### src/rtl/div_timer.sv
// Free-running clock divider with DIV/TIMA/TMA/TAC timer registers and a delayed TIMA reload.
// Register writes land on the next CLK edge; TIMA reload and INT_TIMER follow overflow by four CLK_ENA cycles.
module div_timer #(
  parameter int CNT_W = 18
) (
  input  logic       CLK,
  input  logic       RESET,
  input  logic       CLK_ENA,
  input  logic       SEL,
  input  logic       WR,
  input  logic [1:0] ADDR,
  input  logic [7:0] DIN,
  output logic [7:0] DOUT,
  output logic       SIXTEEN_HZ,
  output logic       INT_TIMER
);

  typedef enum logic [1:0] {IDLE, OVF, RELOAD} state_t;

  state_t           state, state_nxt;
  logic [CNT_W-1:0] cnt;
  logic [7:0]       tima, tima_nxt;
  logic [7:0]       tma, tma_nxt;
  logic [2:0]       tac;
  logic [1:0]       ovf_cnt, ovf_cnt_nxt;
  logic [7:0]       div_reg;
  logic             tap_bit, tap, tap_q, tick;
  logic             wr_div, wr_tima, wr_tma, wr_tac;

  assign wr_div  = SEL & WR & (ADDR == 2'd0);
  assign wr_tima = SEL & WR & (ADDR == 2'd1);
  assign wr_tma  = SEL & WR & (ADDR == 2'd2);
  assign wr_tac  = SEL & WR & (ADDR == 2'd3);

  // Narrow divider builds read the missing upper DIV bits as zero.
  generate
    if (CNT_W >= 16) begin : g_div_wide
      assign div_reg = cnt[15:8];
    end else begin : g_div_narrow
      assign div_reg = 8'(cnt[CNT_W-1:8]);
    end
  endgenerate

  always_comb begin
    tap_bit = cnt[9];
    case (tac[1:0])
      2'b00: tap_bit = cnt[9];
      2'b01: tap_bit = cnt[3];
      2'b10: tap_bit = cnt[5];
      2'b11: tap_bit = cnt[7];
      default: tap_bit = cnt[9];
    endcase
  end

  // Any drop of the gated tap counts, including ones caused by DIV or TAC writes.
  assign tap     = tac[2] & tap_bit;
  assign tick    = CLK_ENA & tap_q & ~tap;
  assign tma_nxt = wr_tma ? DIN : tma;

  always_comb begin
    state_nxt   = state;
    tima_nxt    = tima;
    ovf_cnt_nxt = ovf_cnt;
    case (state)
      IDLE: begin
        if (wr_tima) begin
          tima_nxt = DIN;
        end else if (tick) begin
          if (tima == 8'hFF) begin
            tima_nxt    = 8'h00;
            state_nxt   = OVF;
            ovf_cnt_nxt = 2'd0;
          end else begin
            tima_nxt = tima + 8'd1;
          end
        end
      end
      OVF: begin
        if (wr_tima) begin
          tima_nxt  = DIN;
          state_nxt = IDLE;
        end else if (CLK_ENA) begin
          if (tick) tima_nxt = tima + 8'd1;
          if (ovf_cnt == 2'd3) begin
            tima_nxt  = tma_nxt;
            state_nxt = RELOAD;
          end else begin
            ovf_cnt_nxt = ovf_cnt + 2'd1;
          end
        end
      end
      RELOAD: begin
        // TIMA tracks TMA for this one cycle; CPU TIMA writes lose.
        tima_nxt  = tma_nxt;
        state_nxt = IDLE;
      end
      default: state_nxt = IDLE;
    endcase
  end

  always_ff @(posedge CLK or posedge RESET) begin
    if (RESET) begin
      cnt     <= '0;
      tima    <= 8'h00;
      tma     <= 8'h00;
      tac     <= 3'b000;
      state   <= IDLE;
      ovf_cnt <= 2'd0;
      tap_q   <= 1'b0;
    end else begin
      if (wr_div) begin
        cnt <= '0;
      end else if (CLK_ENA) begin
        cnt <= cnt + CNT_W'(1);
      end
      if (CLK_ENA) tap_q <= tap;
      if (wr_tac) tac <= DIN[2:0];
      tma     <= tma_nxt;
      tima    <= tima_nxt;
      state   <= state_nxt;
      ovf_cnt <= ovf_cnt_nxt;
    end
  end

  always_comb begin
    DOUT = div_reg;
    case (ADDR)
      2'd0: DOUT = div_reg;
      2'd1: DOUT = tima;
      2'd2: DOUT = tma;
      2'd3: DOUT = {5'b11111, tac};
      default: DOUT = div_reg;
    endcase
  end

  assign SIXTEEN_HZ = cnt[CNT_W-1];
  assign INT_TIMER  = (state == RELOAD);

endmodule

### config.mk
export PLATFORM = ihp-sg13g2
export DESIGN_NAME = div_timer
export DESIGN_NICKNAME = d
export VERILOG_FILES = /design/src/rtl/div_timer.sv
export SDC_FILE = /design/constraint.sdc
export NUM_CORES = 1
export LEC_CHECK = 0
export BUFFER_PORTS_ARGS = -buffer_cell sg13g2_buf_2
export CAP_MARGIN = 0
export CELL_PAD_IN_SITES_DETAIL_PLACEMENT = 0
export CELL_PAD_IN_SITES_GLOBAL_PLACEMENT = 1
export CORE_MARGIN = 25
export CORE_UTILIZATION = 47
export DETAILED_ROUTE_END_ITERATION = 7
export PLACE_DENSITY_LB_ADDON = 0.1
export SYNTH_ARGS = -nofsm -noshare
export SYNTH_HDL_FRONTEND = slang
export SYNTH_SLANG_ARGS = --single-unit
### constraint.sdc
create_clock -name CLK -period 2.05 [get_ports CLK]
set_clock_uncertainty 0.2 [all_clocks]
set_input_delay 0.205 -clock CLK [delete_from_list [all_inputs] [get_ports CLK]]
set_output_delay 0.205 -clock CLK [all_outputs]
set_load 0.005 [all_outputs]
# --- Yosys cells after proc, flatten, opt, wreduce, memory -nomap -nowiden ---
# Cells that the tools add are included.
word_totals:
  ff_bits: 42
  out_inout_bits: 10
  inputBits: 15
op_classes:
  muxes: 27
  reduce_logical: 9
  bitwise_logic: 9
  eq_ne: 20
  add_sub_neg: 3
ops:
  columns: ["cell", "n"]
  rows:
  - ["8-bit two-way mux", 8]
  - ["18-bit two-way mux", 2]
  - ["8-bit one-hot mux with 4 select lines", 1]
  - ["2-bit two-way mux", 12]
  - ["8-bit one-hot mux with 3 select lines", 1]
  - ["18-bit by 1-bit adder with 18-bit output, second input constant", 1]
  - ["2-bit equality test, second input constant", 6]
  - ["2-bit != test, second input constant", 6]
  - ["3-bit != test, second input constant", 3]
  - ["8-bit by 1-bit adder with 8-bit output, second input constant", 1]
  - ["1-bit bitwise AND", 8]
  - ["8-bit equality test, second input constant", 1]
  - ["2-bit one-hot mux with 2 select lines", 2]
  - ["7-bit AND reduction", 1]
  - ["2-bit by 1-bit equality test with 1-bit output, second input constant", 3]
  - ["2-bit zero test", 3]
  - ["5-bit AND reduction", 1]
  - ["4-bit != test, second input constant", 1]
  - ["1-bit one-hot mux with 4 select lines", 1]
  - ["4-bit AND reduction", 1]
  - ["2-bit nonzero test", 2]
  - ["3-bit nonzero test", 1]
  - ["2-bit by 1-bit adder with 2-bit output, second input constant", 1]
  - ["1-bit NOT", 1]

# --- Longest topological paths before layout ---
# Gate-level depths: netlist of run 1.
depth:
  word_depth: 10
  depth_mapped: 9
  depth_no_buf: 6

# --- Worst setup path after synthesis of run 1 ---
# No wires, ideal clock.
synth_timing:
  path_type: "input to register"
  start: "input port CLK_ENA"
  end: "register cnt[17]"
  required_ps: 1728
  slack_ps: 509
  t_arrival_ps: 1219
  cell_stages: 7
  path_cell_list: "buf_8 -> and4_1 -> nand4_1 -> nor4_2 -> nand3_1 -> xor2_1 -> nor2_1"
synth_via:
  elab_chain_len: 1
synth_rtl:
  columns: ["element", "line_no", "rtl"]
  rows:
  - ["start: declaration", "8", "input logic CLK_ENA,"]
  - ["2-bit nonzero test (no source line)", null, null]
  - ["end signal: assignment", "114", "cnt <= cnt + CNT_W'(1);"]
  - ["end: declaration", "21", "logic [CNT_W-1:0] cnt;"]
# Every way passes these cells.
# A chain may end at the register's enable or synchronous reset.

# --- Worst setup path in the final report of run 1 ---
layout_timing:
  start: "register ovf_cnt[0]"
  end: "register tima[6]"
layout_via:
  elab_chain_len: 5
  elab_cells_between_ends: 7
  cone_classes: "eq/ne: 2; mux: 4; reduce/logical: 1"
layout_rtl:
  columns: ["element", "line_no", "rtl"]
  rows:
  - ["start: declaration", "25", "logic [1:0] ovf_cnt, ovf_cnt_nxt;"]
  - ["start signal: assignment", "121", "ovf_cnt <= ovf_cnt_nxt;"]
  - ["2-bit equality test (*)", "84", "if (ovf_cnt == 2'd3) begin"]
  - ["8-bit two-way mux", "84", null]
  - ["8-bit two-way mux", "82", "end else if (CLK_ENA) begin"]
  - ["8-bit two-way mux", "79", "if (wr_tima) begin"]
  - ["8-bit one-hot mux with 3 select lines", "64", "case (state)"]
  - ["end signal: assignment", "119", "tima <= tima_nxt;"]
  - ["end: declaration", "22", "logic [7:0] tima, tima_nxt;"]
# Mark *: on every way between the ends. The rest lies on a longest branch, timed or not. The select of a mux whose other input is x is not followed.

==> results of run 1 <==
## tightest hold or removal path, delay by kind of cell
family | cells | cell delay, ns
compound gates | 1 | 0.06
buf+inv | 1 | 0.08
simple gates | 1 | 0.08
## path summary, 6_finish.rpt
| check | startpoint | endpoint | slack [ns] | depth (start not counted) |
|---|---|---|---|---|
| max | ovf_cnt[0] | tima[6] | 0.41 | 7 |
| min reg2reg | ovf_cnt[1] | ovf_cnt[1] | 0.09 | 2 |
| max reg2reg | ovf_cnt[0] | tima[6] | 0.41 | 7 |
| min | CLK_ENA | ovf_cnt[0] | 0.03 | 3 |
| max in group asynchronous | RESET | state[0] | 1.11 | 4 |
| min in group asynchronous | RESET | cnt[14] | 0.08 | 2 |
## cell type report
class | count | area share
Multi-Input combinational cell | 180 | 0.404
Timing Repair Buffer | 50 | 0.103
Clock inverter | 6 | 0.00698
Inverter | 16 | 0.0186
Clock buffer | 9 | 0.0279
Sequential cell | 42 | 0.440
## logic make-up after synthesis
kind of cell	Yosys count	synth area share
XOR/XNOR	19	0.0668
AO/OA/AOI/OAI	47	0.117
multiplexers	11	0.0628
AND/OR/NAND/NOR	103	0.212
buffers and inverters	26	0.0439
flip-flops	42	0.498
## Yosys cell counts (all sizes together)
| library cell | count |
|---|---|
| a221oi | 8 |
| a22oi | 7 |
| a21oi | 12 |
| nor2 | 29 |
| dfrbpq | 42 |
| mux2 | 8 |
| nand3 | 14 |
| mux4 | 3 |
| buf | 10 |
| nand4 | 3 |
| and4 | 1 |
| nand2b | 2 |
| and2 | 9 |
| nor4 | 2 |
| inv | 16 |
| xnor2 | 9 |
| nor2b | 15 |
| nand2 | 18 |
| xor2 | 10 |
| nor3 | 8 |
| or2 | 2 |
| o21ai | 20 |
## state kept, by name, summed over array words and instances (netlist names)
register / flops
tap_q: 1
state: 2
ovf_cnt: 2
tima: 8
tma: 8
cnt: 18
tac: 3
## per-stage QoR
| stage | setup slack, ns | cell area, sq um | power [W] | hold WS [ns] |
|---|---|---|---|---|
| final | 0.409 | 4680 | 0.00209 | 0.0340 |
| after global routing | 0.253 | 4680 | 0.00220 | 0.0169 |
| after CTS | 0.414 | 4680 | 0.00211 | 0.0236 |
| after detailed placement | 0.400 | 4390 | 0.00173 | 0.0898 |
| after global placement | 0.435 | 4390 | 0.00173 | 0.0864 |
| after floorplan | 0.509 | 4130 | 0.00163 | 0.0694 |
## power by group through the flow
stage | registers, W | clock network [W] | logic, W
5_1_grt | 0.00144 | 0.000414 | 0.000348
2_1_floorplan | 0.00140 | 0 | 0.000226
6_report | 0.00142 | 0.000368 | 0.000307
4_1_cts | 0.00142 | 0.000378 | 0.000312
3_3_place_gp | 0.00143 | 0 | 0.000294
3_5_place_dp | 0.00143 | 0 | 0.000301
## per-layer routing
| layer | up-vias | track usage |
|---|---|---|
| Metal1 | 994 | - |
| Metal3 | 25 | 0.0832 |
| Metal5 | - | 0 |
| Metal2 | 811 | 0.139 |
| Metal4 | 0 | 0 |
==> flow_summary.yaml, run 1 <==
yosys:
  netlist_area_sq_um: 4130
  synth_top_cell_by_area: "dfrbpq_1"
  ys_warn_count: 1
  syn_nets: 263
  synth_top_area_frac: 0.498
  ys_seq_area_frac: 0.498
  syn-instance-count: 248
  synth_top_cells_by_area: "dfrbpq_1 50%, nor2_1 5.1%, o21ai_1 4.4%"
  ys_seq_elements: 42
  postSynthAreaPerCell_sq_um: 16.7
  synthDistinctLibCells: 25
final_layout:
  multiInputGateArea_sq_um: 1890
  area_growth_pct: 13.3
  final_layout_size_suffix_gt1_frac: 0.116
  utilization: 0.554
  fill_cells: 491
  nets: 314
  ff_latch_area_sq_um: 2060
  mostFrequentLayoutCells: "42 x dfrbpq_1, 29 x nor2_1, 25 x buf_2"
  final_cells: 303
  layout_commonest_cell: "dfrbpq_1"
  diodes: 0
timing:
  worst_pin_slew_ns: 0.285
  rsz0062_at_grt: "false"
  worst_slew_margin_rel: 0.886
  hold_violations: 0
  setup_tns_ns: 0
  drv_fanout: 0
  period_share: 0.800
  setup_viol: 0
  max_freq_mhz: 609
  min_period_ns: 1.64
  drv_slew: 0
worst_setup_path:
  required_ns: 1.95
  critPathSlowestCell: "nand2_1"
  setup.worst_path.class: "reg2reg"
  cp_cell_sequence: "and2_1 -> a21oi_1 -> nand2_1 -> buf_1 -> nor3_1 -> a221oi_1 -> o21ai_1"
  critical_path.max_stage_delay_ns: 0.27
  cp_top_family: "simple AND/OR/NAND/NOR gates"
  critPathCaptureType: "flop"
  cp-start-kind: "flop"
  critPathBufInv: 1
  cp_max_fo: 8
  cp.arrival_ns: 1.54
clock_network:
  root_buffer: "buf_4"
  post-cts-setup-buffer-count: 0
  clkTransAtPathRegs_ns: 0.05
  cts_buffer_depth: 2
  cts_tree: "built"
  cts.sinks: 42
  hold_buffers: 8
  cts_resized: 0
  insertion_delay_ns: 0.23
  h-tree-depth: 3
  cts_made_buffers: 9
floorplanning:
  die_y_microns: 144
  chipWidth_microns: 144
  dieArea_sq_um: 20700
  tap-cell-count: 0
  ios: 25
  rows: 24
  start_util: 0.489
  core_sq_um: 8450
pwr:
  ir_worst_vdd_v: 0.00293
  p_leak_nw: 252
  clock_power_share: 0.176
  internal-power_w: 0.00165
  switching_share: 0.210
  switchingPower_w: 0.000439
  power_density_nw_per_um2: 447
  pwr-share-seq: 0.677
  p_comb_frac: 0.147
drt:
  highest_layer: "Metal4"
  drtIter0Drc: 93
  firstDrtPassIters: 4
  vias: 1830
  via_per_inst: 6.04
  wl_metal4_microns: 82
  drc: 0
  ant_nets: 0
  wire_per_inst_microns: 24.9
  wl_microns: 7530
  drt-metal2-wl_microns: 4090
  wl_metal3_microns: 3360
place:
  io_buffers: 24
  post-dp-hpwl_microns: 5790
  post-place-cells: 280
  place_congestion: 0.486
grt:
  overflow: 0
  grt_max_degree: 9
  grt_usage: 0.0539
  antenna_found_initial: 0
  grt_pass1_vias: 1926
  grt_pass1_wl_microns: 12200
hold_path:
  hp-class: "in2reg"
job:
  cap_violations: 0
run_status:
  status: "complete, no violations"
(Power assumes the default switching activity.)
==> run 2: changes to the inputs <==
Settings changed: CORE_UTILIZATION 47 to 43.
Clock period 2.05 ns to 1.35 ns, I/O delays scaled along.
==> flow_summary.yaml, run 2 (synthesized netlist as in run 1, its figures left out) <==
worst_setup_path:
  setup.worst_path.class: "reg2reg"
  cp.arrival_ns: 1.21
  cp_top_family: "simple AND/OR/NAND/NOR gates"
  crit_end: "cnt[17]"
  worst_r2r_path_depth: 5
  critPathCaptureType: "flop"
  r2r_end: "cnt[17]"
  worstSetupPathDepth: 5
  required_ns: 1.26
  critPathBufInv: 0
  cp_cell_sequence: "nand3_1 -> nor4_2 -> nand3_1 -> xor2_1 -> nor2_1"
  cpMostUsedCell: "nand3_1"
  critical_path.max_stage_delay_ns: 0.25
  critPathSlowestCell: "dfrbpq_1"
  cp-start-kind: "flop"
  r2r_slack_ns: 0.05
  cp_max_fo: 5
  crit_start: "cnt[9]"
  r2r-start: "cnt[9]"
floorplanning:
  die_y_microns: 148
  chipWidth_microns: 148
  ios: 25
  start_util: 0.449
  rows: 25
  tap-cell-count: 0
  core_sq_um: 9210
  dieArea_sq_um: 21900
clock_network:
  cts_tree: "built"
  h-tree-depth: 3
  cts_buffer_depth: 2
  insertion_delay_ns: 0.23
  cts_made_buffers: 9
  clkTransAtPathRegs_ns: 0.05
  root_buffer: "buf_4"
  cts.sinks: 42
grt:
  grt_pass1_vias: 2088
  antenna_found_initial: 0
  grt_pass1_wl_microns: 12800
  grt_max_degree: 9
  grt_usage: 0.0527
  overflow: 0
place:
  post-place-cells: 312
  post-dp-hpwl_microns: 6110
  placed_area_sq_um: 4730
  io_buffers: 24
  place_congestion: 0.488
final_layout:
  reg.largest.list: "cnt (18), tima (8), tma (8)"
  fill_cells: 510
  largest_reg_flops: 18
  final_layout_size_suffix_gt1_frac: 0.199
  layout_commonest_cell: "buf_1"
  final_cells: 346
  nets: 357
  final_cell_area_sq_um: 5210
  mostFrequentLayoutCells: "44 x buf_1, 38 x dfrbpq_1, 32 x buf_2"
  largest_register: "cnt"
  area_growth_pct: 26.0
  diodes: 0
run_status:
  status: "complete, no violations"
pwr:
  p_leak_nw: 279
  switching_share: 0.212
  p_comb_frac: 0.180
  switchingPower_w: 0.000690
  ir_worst_vdd_v: 0.00405
  pwr-share-seq: 0.650
  internal-power_w: 0.00257
  clock_power_share: 0.170
  power_density_nw_per_um2: 626
drt:
  drtIter0Drc: 108
  via_per_inst: 5.76
  vias: 1992
  wl_microns: 7930
  wire_per_inst_microns: 22.9
  firstDrtPassIters: 4
  ant_nets: 0
  drc: 0
timing:
  worst_slew_margin_rel: 0.914
  hold_violations: 0
  min_period_ns: 1.30
  setup_viol: 0
  worst_pin_slew_ns: 0.215
  rsz0062_at_grt: "true"
  drv_slew: 0
  period_share: 0.960
  max_freq_mhz: 771
  drv_fanout: 0
job:
  cap_violations: 0
hold_path:
  hp-class: "in2reg"
-- run 2: power by group through the flow --
stage	Sequential (W)	Clock, W	Combinational [W]
after detailed placement	0.00215	0	0.000544
final	0.00212	0.000555	0.000587
after floorplan	0.00213	0	0.000346
after CTS	0.00212	0.000573	0.000581
after global routing	0.00214	0.000627	0.000662
after global placement	0.00215	0	0.000538
-- run 2: layout make-up --
cell class	instances	area, sq um	area share
inverters	16	87.1	0.0167
clock buffers	9	131	0.0251
clock inverters	6	32.7	0.00627
repair buffers	93	934	0.179
multi-input cells	180	1960	0.376
flip-flops and latches	42	2060	0.397
-- run 2: per-layer routing --
metal   part of all wire  vias up  wire length, microns  track usage
Metal5                 0        -                     0            0
Metal4            0.0050        0                    40            0
Metal3              0.47       14                  3720       0.0904
Metal2              0.53      894                  4160        0.124
Metal1                 -     1084                     -            -
-- run 2: worst min-delay path, cell delays in order --
cell and delay (ns):
buf_2 0.06, buf_1 0.10, nand3_1 0.08, o21ai_1 0.06
-- run 2: worst min-delay path by stage --
stage,startpoint,end,slack (ns),cells past startpoint
after CTS,CLK_ENA,ovf_cnt[0],0.03,4
after detailed placement,ovf_cnt[1],ovf_cnt[1],0.1,2
after floorplan,DIN[5],tma[5],0.03,2
after global routing,CLK_ENA,ovf_cnt[0],0.04,4
final,CLK_ENA,ovf_cnt[0],0.04,4
after global placement,ovf_cnt[1],ovf_cnt[1],0.08,2
-- run 2: what timing repair did --
item                       4_1_cts  5_1_grt
setup endpoints to repair        3       18
gates resized for setup          3       19
pin swaps                        5       13
hold endpoints to repair        18        0
hold buffers                     8        0
setup buffers                    3        8
-- run 2: metrics by stage --
step	worst slack, ns	util	hold slack, ns	setup TNS [ns]	power [W]
2_1_floorplan	-0.0594	-	0.0306	-0.0979	0.00248
3_3_place_gp	0.0182	0.514	0.0845	0	0.00268
3_5_place_dp	0.00205	0.514	0.0956	0	0.00269
4_1_cts	-0.0133	0.549	0.0261	-0.0133	0.00327
5_1_grt	-0.0336	0.566	0.0433	-0.142	0.00343
6_report	0.0538	0.566	0.0418	0	0.00326
==> run 3: changes to the inputs <==
Settings changed: ABC_AREA from default to 1, CORE_UTILIZATION 43 to 41.
==> flow_summary.yaml, run 3 <==
final_layout:
  reg.largest.list: "cnt (18), tima (8), tma (8)"
  nets: 416
  utilization: 0.542
  ff_latch_area_sq_um: 2070
  largest_register: "cnt"
  largest_reg_flops: 18
  fill_cells: 591
  diodes: 0
  multiInputGateArea_sq_um: 1970
  area_growth_pct: 26.8
  mostFrequentLayoutCells: "48 x nand2_1, 47 x inv_1, 45 x buf_1"
  final_layout_size_suffix_gt1_frac: 0.232
  layout_commonest_cell: "nand2_1"
yosys:
  netlist_top_cells_count: "56 x nand2_1, 43 x inv_1, 42 x dfrbpq_1"
  ys_seq_area_frac: 0.484
  synth_top_cells_by_area: "dfrbpq_1 48%, nand2_1 9.6%, nor2_1 6.3%"
  synthFlopType: "dfrbpq_1"
  syn_nets: 315
  ys_warn_count: 1
  ys_seq_elements: 42
  netlist_area_sq_um: 4250
  synth_top_area_frac: 0.484
  synth_top_cell_by_area: "dfrbpq_1"
  synthDistinctLibCells: 30
  postSynthAreaPerCell_sq_um: 14.2
  syn-instance-count: 300
  yosysMostFrequentCell: "nand2_1"
floorplanning:
  core_sq_um: 9950
  die_y_microns: 152
  rows: 26
  dieArea_sq_um: 23100
  start_util: 0.427
  chipWidth_microns: 152
  ios: 25
  tap-cell-count: 0
grt:
  antenna_found_initial: 0
  overflow: 0
  grt_pass1_vias: 2248
  grt_pass1_wl_microns: 13600
  grt_usage: 0.0520
  grt_max_degree: 9
drt:
  drc: 0
  vias: 2189
  firstDrtPassIters: 4
  via_per_inst: 5.40
  ant_nets: 0
  wire_per_inst_microns: 21.6
  wl_microns: 8740
  drtIter0Drc: 113
place:
  io_buffers: 24
  place_congestion: 0.463
  post-dp-hpwl_microns: 6740
  place_ws_ns: -0.00389
worst_setup_path:
  cp_cell_sequence: "nand2_2 -> nor3_2 -> nand4_1 -> nor3_2 -> nand3_1 -> buf_1 -> nand2_1 -> a21oi_1"
  r2r_end: "cnt[16]"
  critical_path.max_stage_delay_ns: 0.20
  r2r_slack_ns: -0.002
  cpMostUsedCell: "nor3_2"
  cp-start-kind: "flop"
  required_ns: 1.26
  r2r-start: "cnt[4]"
  cp.arrival_ns: 1.26
  worst_r2r_path_depth: 8
  critPathSlowestCell: "dfrbpq_2"
  cp_max_fo: 3
  critPathCaptureType: "flop"
  setup.worst_path.class: "reg2reg"
timing:
  drv_slew: 0
  hold_violations: 0
  setup_viol: 1
  max_freq_mhz: 740
  worst_pin_slew_ns: 0.277
  worst_slew_margin_rel: 0.890
  rsz0062_at_grt: "true"
  final.setup.worst_slack_ns: -0.00201
  setup_tns_ns: -0.00201
  period_share: 1.00
  drv_fanout: 0
  whs_ns: 0.0323
  min_period_ns: 1.35
clock_network:
  insertion_delay_ns: 0.23
  clkTransAtPathRegs_ns: 0.05
  cts.sinks: 42
  cts_tree: "built"
  h-tree-depth: 3
  cts_made_buffers: 9
  cts_buffer_depth: 2
  root_buffer: "buf_4"
run_status:
  status: "complete, but fails checks"
  violations: "negative setup slack"
pwr:
  ir_worst_vdd_v: 0.00665
  p_leak_nw: 313
  power_density_nw_per_um2: 671
job:
  cap_violations: 0
hold_path:
  hp-class: "in2async"
## run 3: cell types whose count changed in the layout (fill, tap and decap cells not counted), moves of 8 or more
cell,delta
xor2_1,-9
xnor2_1,-8
inv_1,+25
nor3_1,+10
nor2_2,+11
nand2_1,+32
nand2_2,+8
nor2b_1,-9
a21oi_1,+9
## run 3: repair_timing
action                                  4_1_cts  5_1_grt
pin swaps                                     3       15
cloned                                        0        0
setup buffers                                 1       10
endpoints found under the setup margin        1       18
resized for setup                             2       35
hold buffers                                 10        0
endpoints found under the hold margin        15        0
## run 3: logic make-up after synthesis
family | synth area share
xor gates and xnor gates | 0.00682
muxes | 0.0213
AOI/OAI and AO/OA | 0.120
DFF | 0.484
buffers and inverters | 0.0746
and+or+nand+nor | 0.293
## run 3: how the worst max path moves through the flow
stage | end | from | slack, ns | cells past startpoint
final | cnt[16] | cnt[4] | -0.002 | 8
after global routing | cnt[16] | cnt[5] | -0.12 | 8
after CTS | cnt[16] | cnt[3] | 0.002 | 7
after detailed placement | tima[6] | ADDR[0] | -0.004 | 14
after global placement | tima[2] | ovf_cnt[1] | -0.005 | 8
after floorplan | cnt[0] | RESET | 0.08 | 1
## run 3: layout make-up
type / instances / area share
sequential: 42 / 0.384
multi-input combinational: 209 / 0.366
timing repair buffer: 94 / 0.170
inverter: 45 / 0.0501
clock buffer: 9 / 0.0242
clock inverter: 6 / 0.00605
## run 3: report_power, final
part | switching, W | total (W) | internal [W]
clock | 0.000296 | 0.000554 | 0.000258
sequential | 0.000137 | 0.00221 | 0.00207
combinational | 0.000458 | 0.000859 | 0.000401
## run 3: layer usage
layer | track usage | wire length, microns
Metal2 | 0.132 | 4800
Metal3 | 0.0813 | 3770
Metal4 | 0 | 165
Metal5 | 0 | 0
## run 3: per-stage QoR
| step | cell area [sq um] | cells | total power [W] |
|---|---|---|---|
| 3_3_place_gp | 4860 | 370 | 0.00300 |
| 3_5_place_dp | 4860 | 370 | 0.00300 |
| 2_1_floorplan | 4250 | 300 | 0.00269 |
| 5_1_grt | 5390 | 405 | 0.00383 |
| 6_report | 5390 | 405 | 0.00362 |
| 4_1_cts | 5200 | 396 | 0.00358 |
## run 3: worst max-delay path, delay by kind of cell, from the launching register on
family	cells	cell delay (ns)
flip-flops	1	0.20
AND/OR/NAND/NOR	6	0.70
AO/OA/AOI/OAI	1	0.04
buffers and inverters	1	0.10
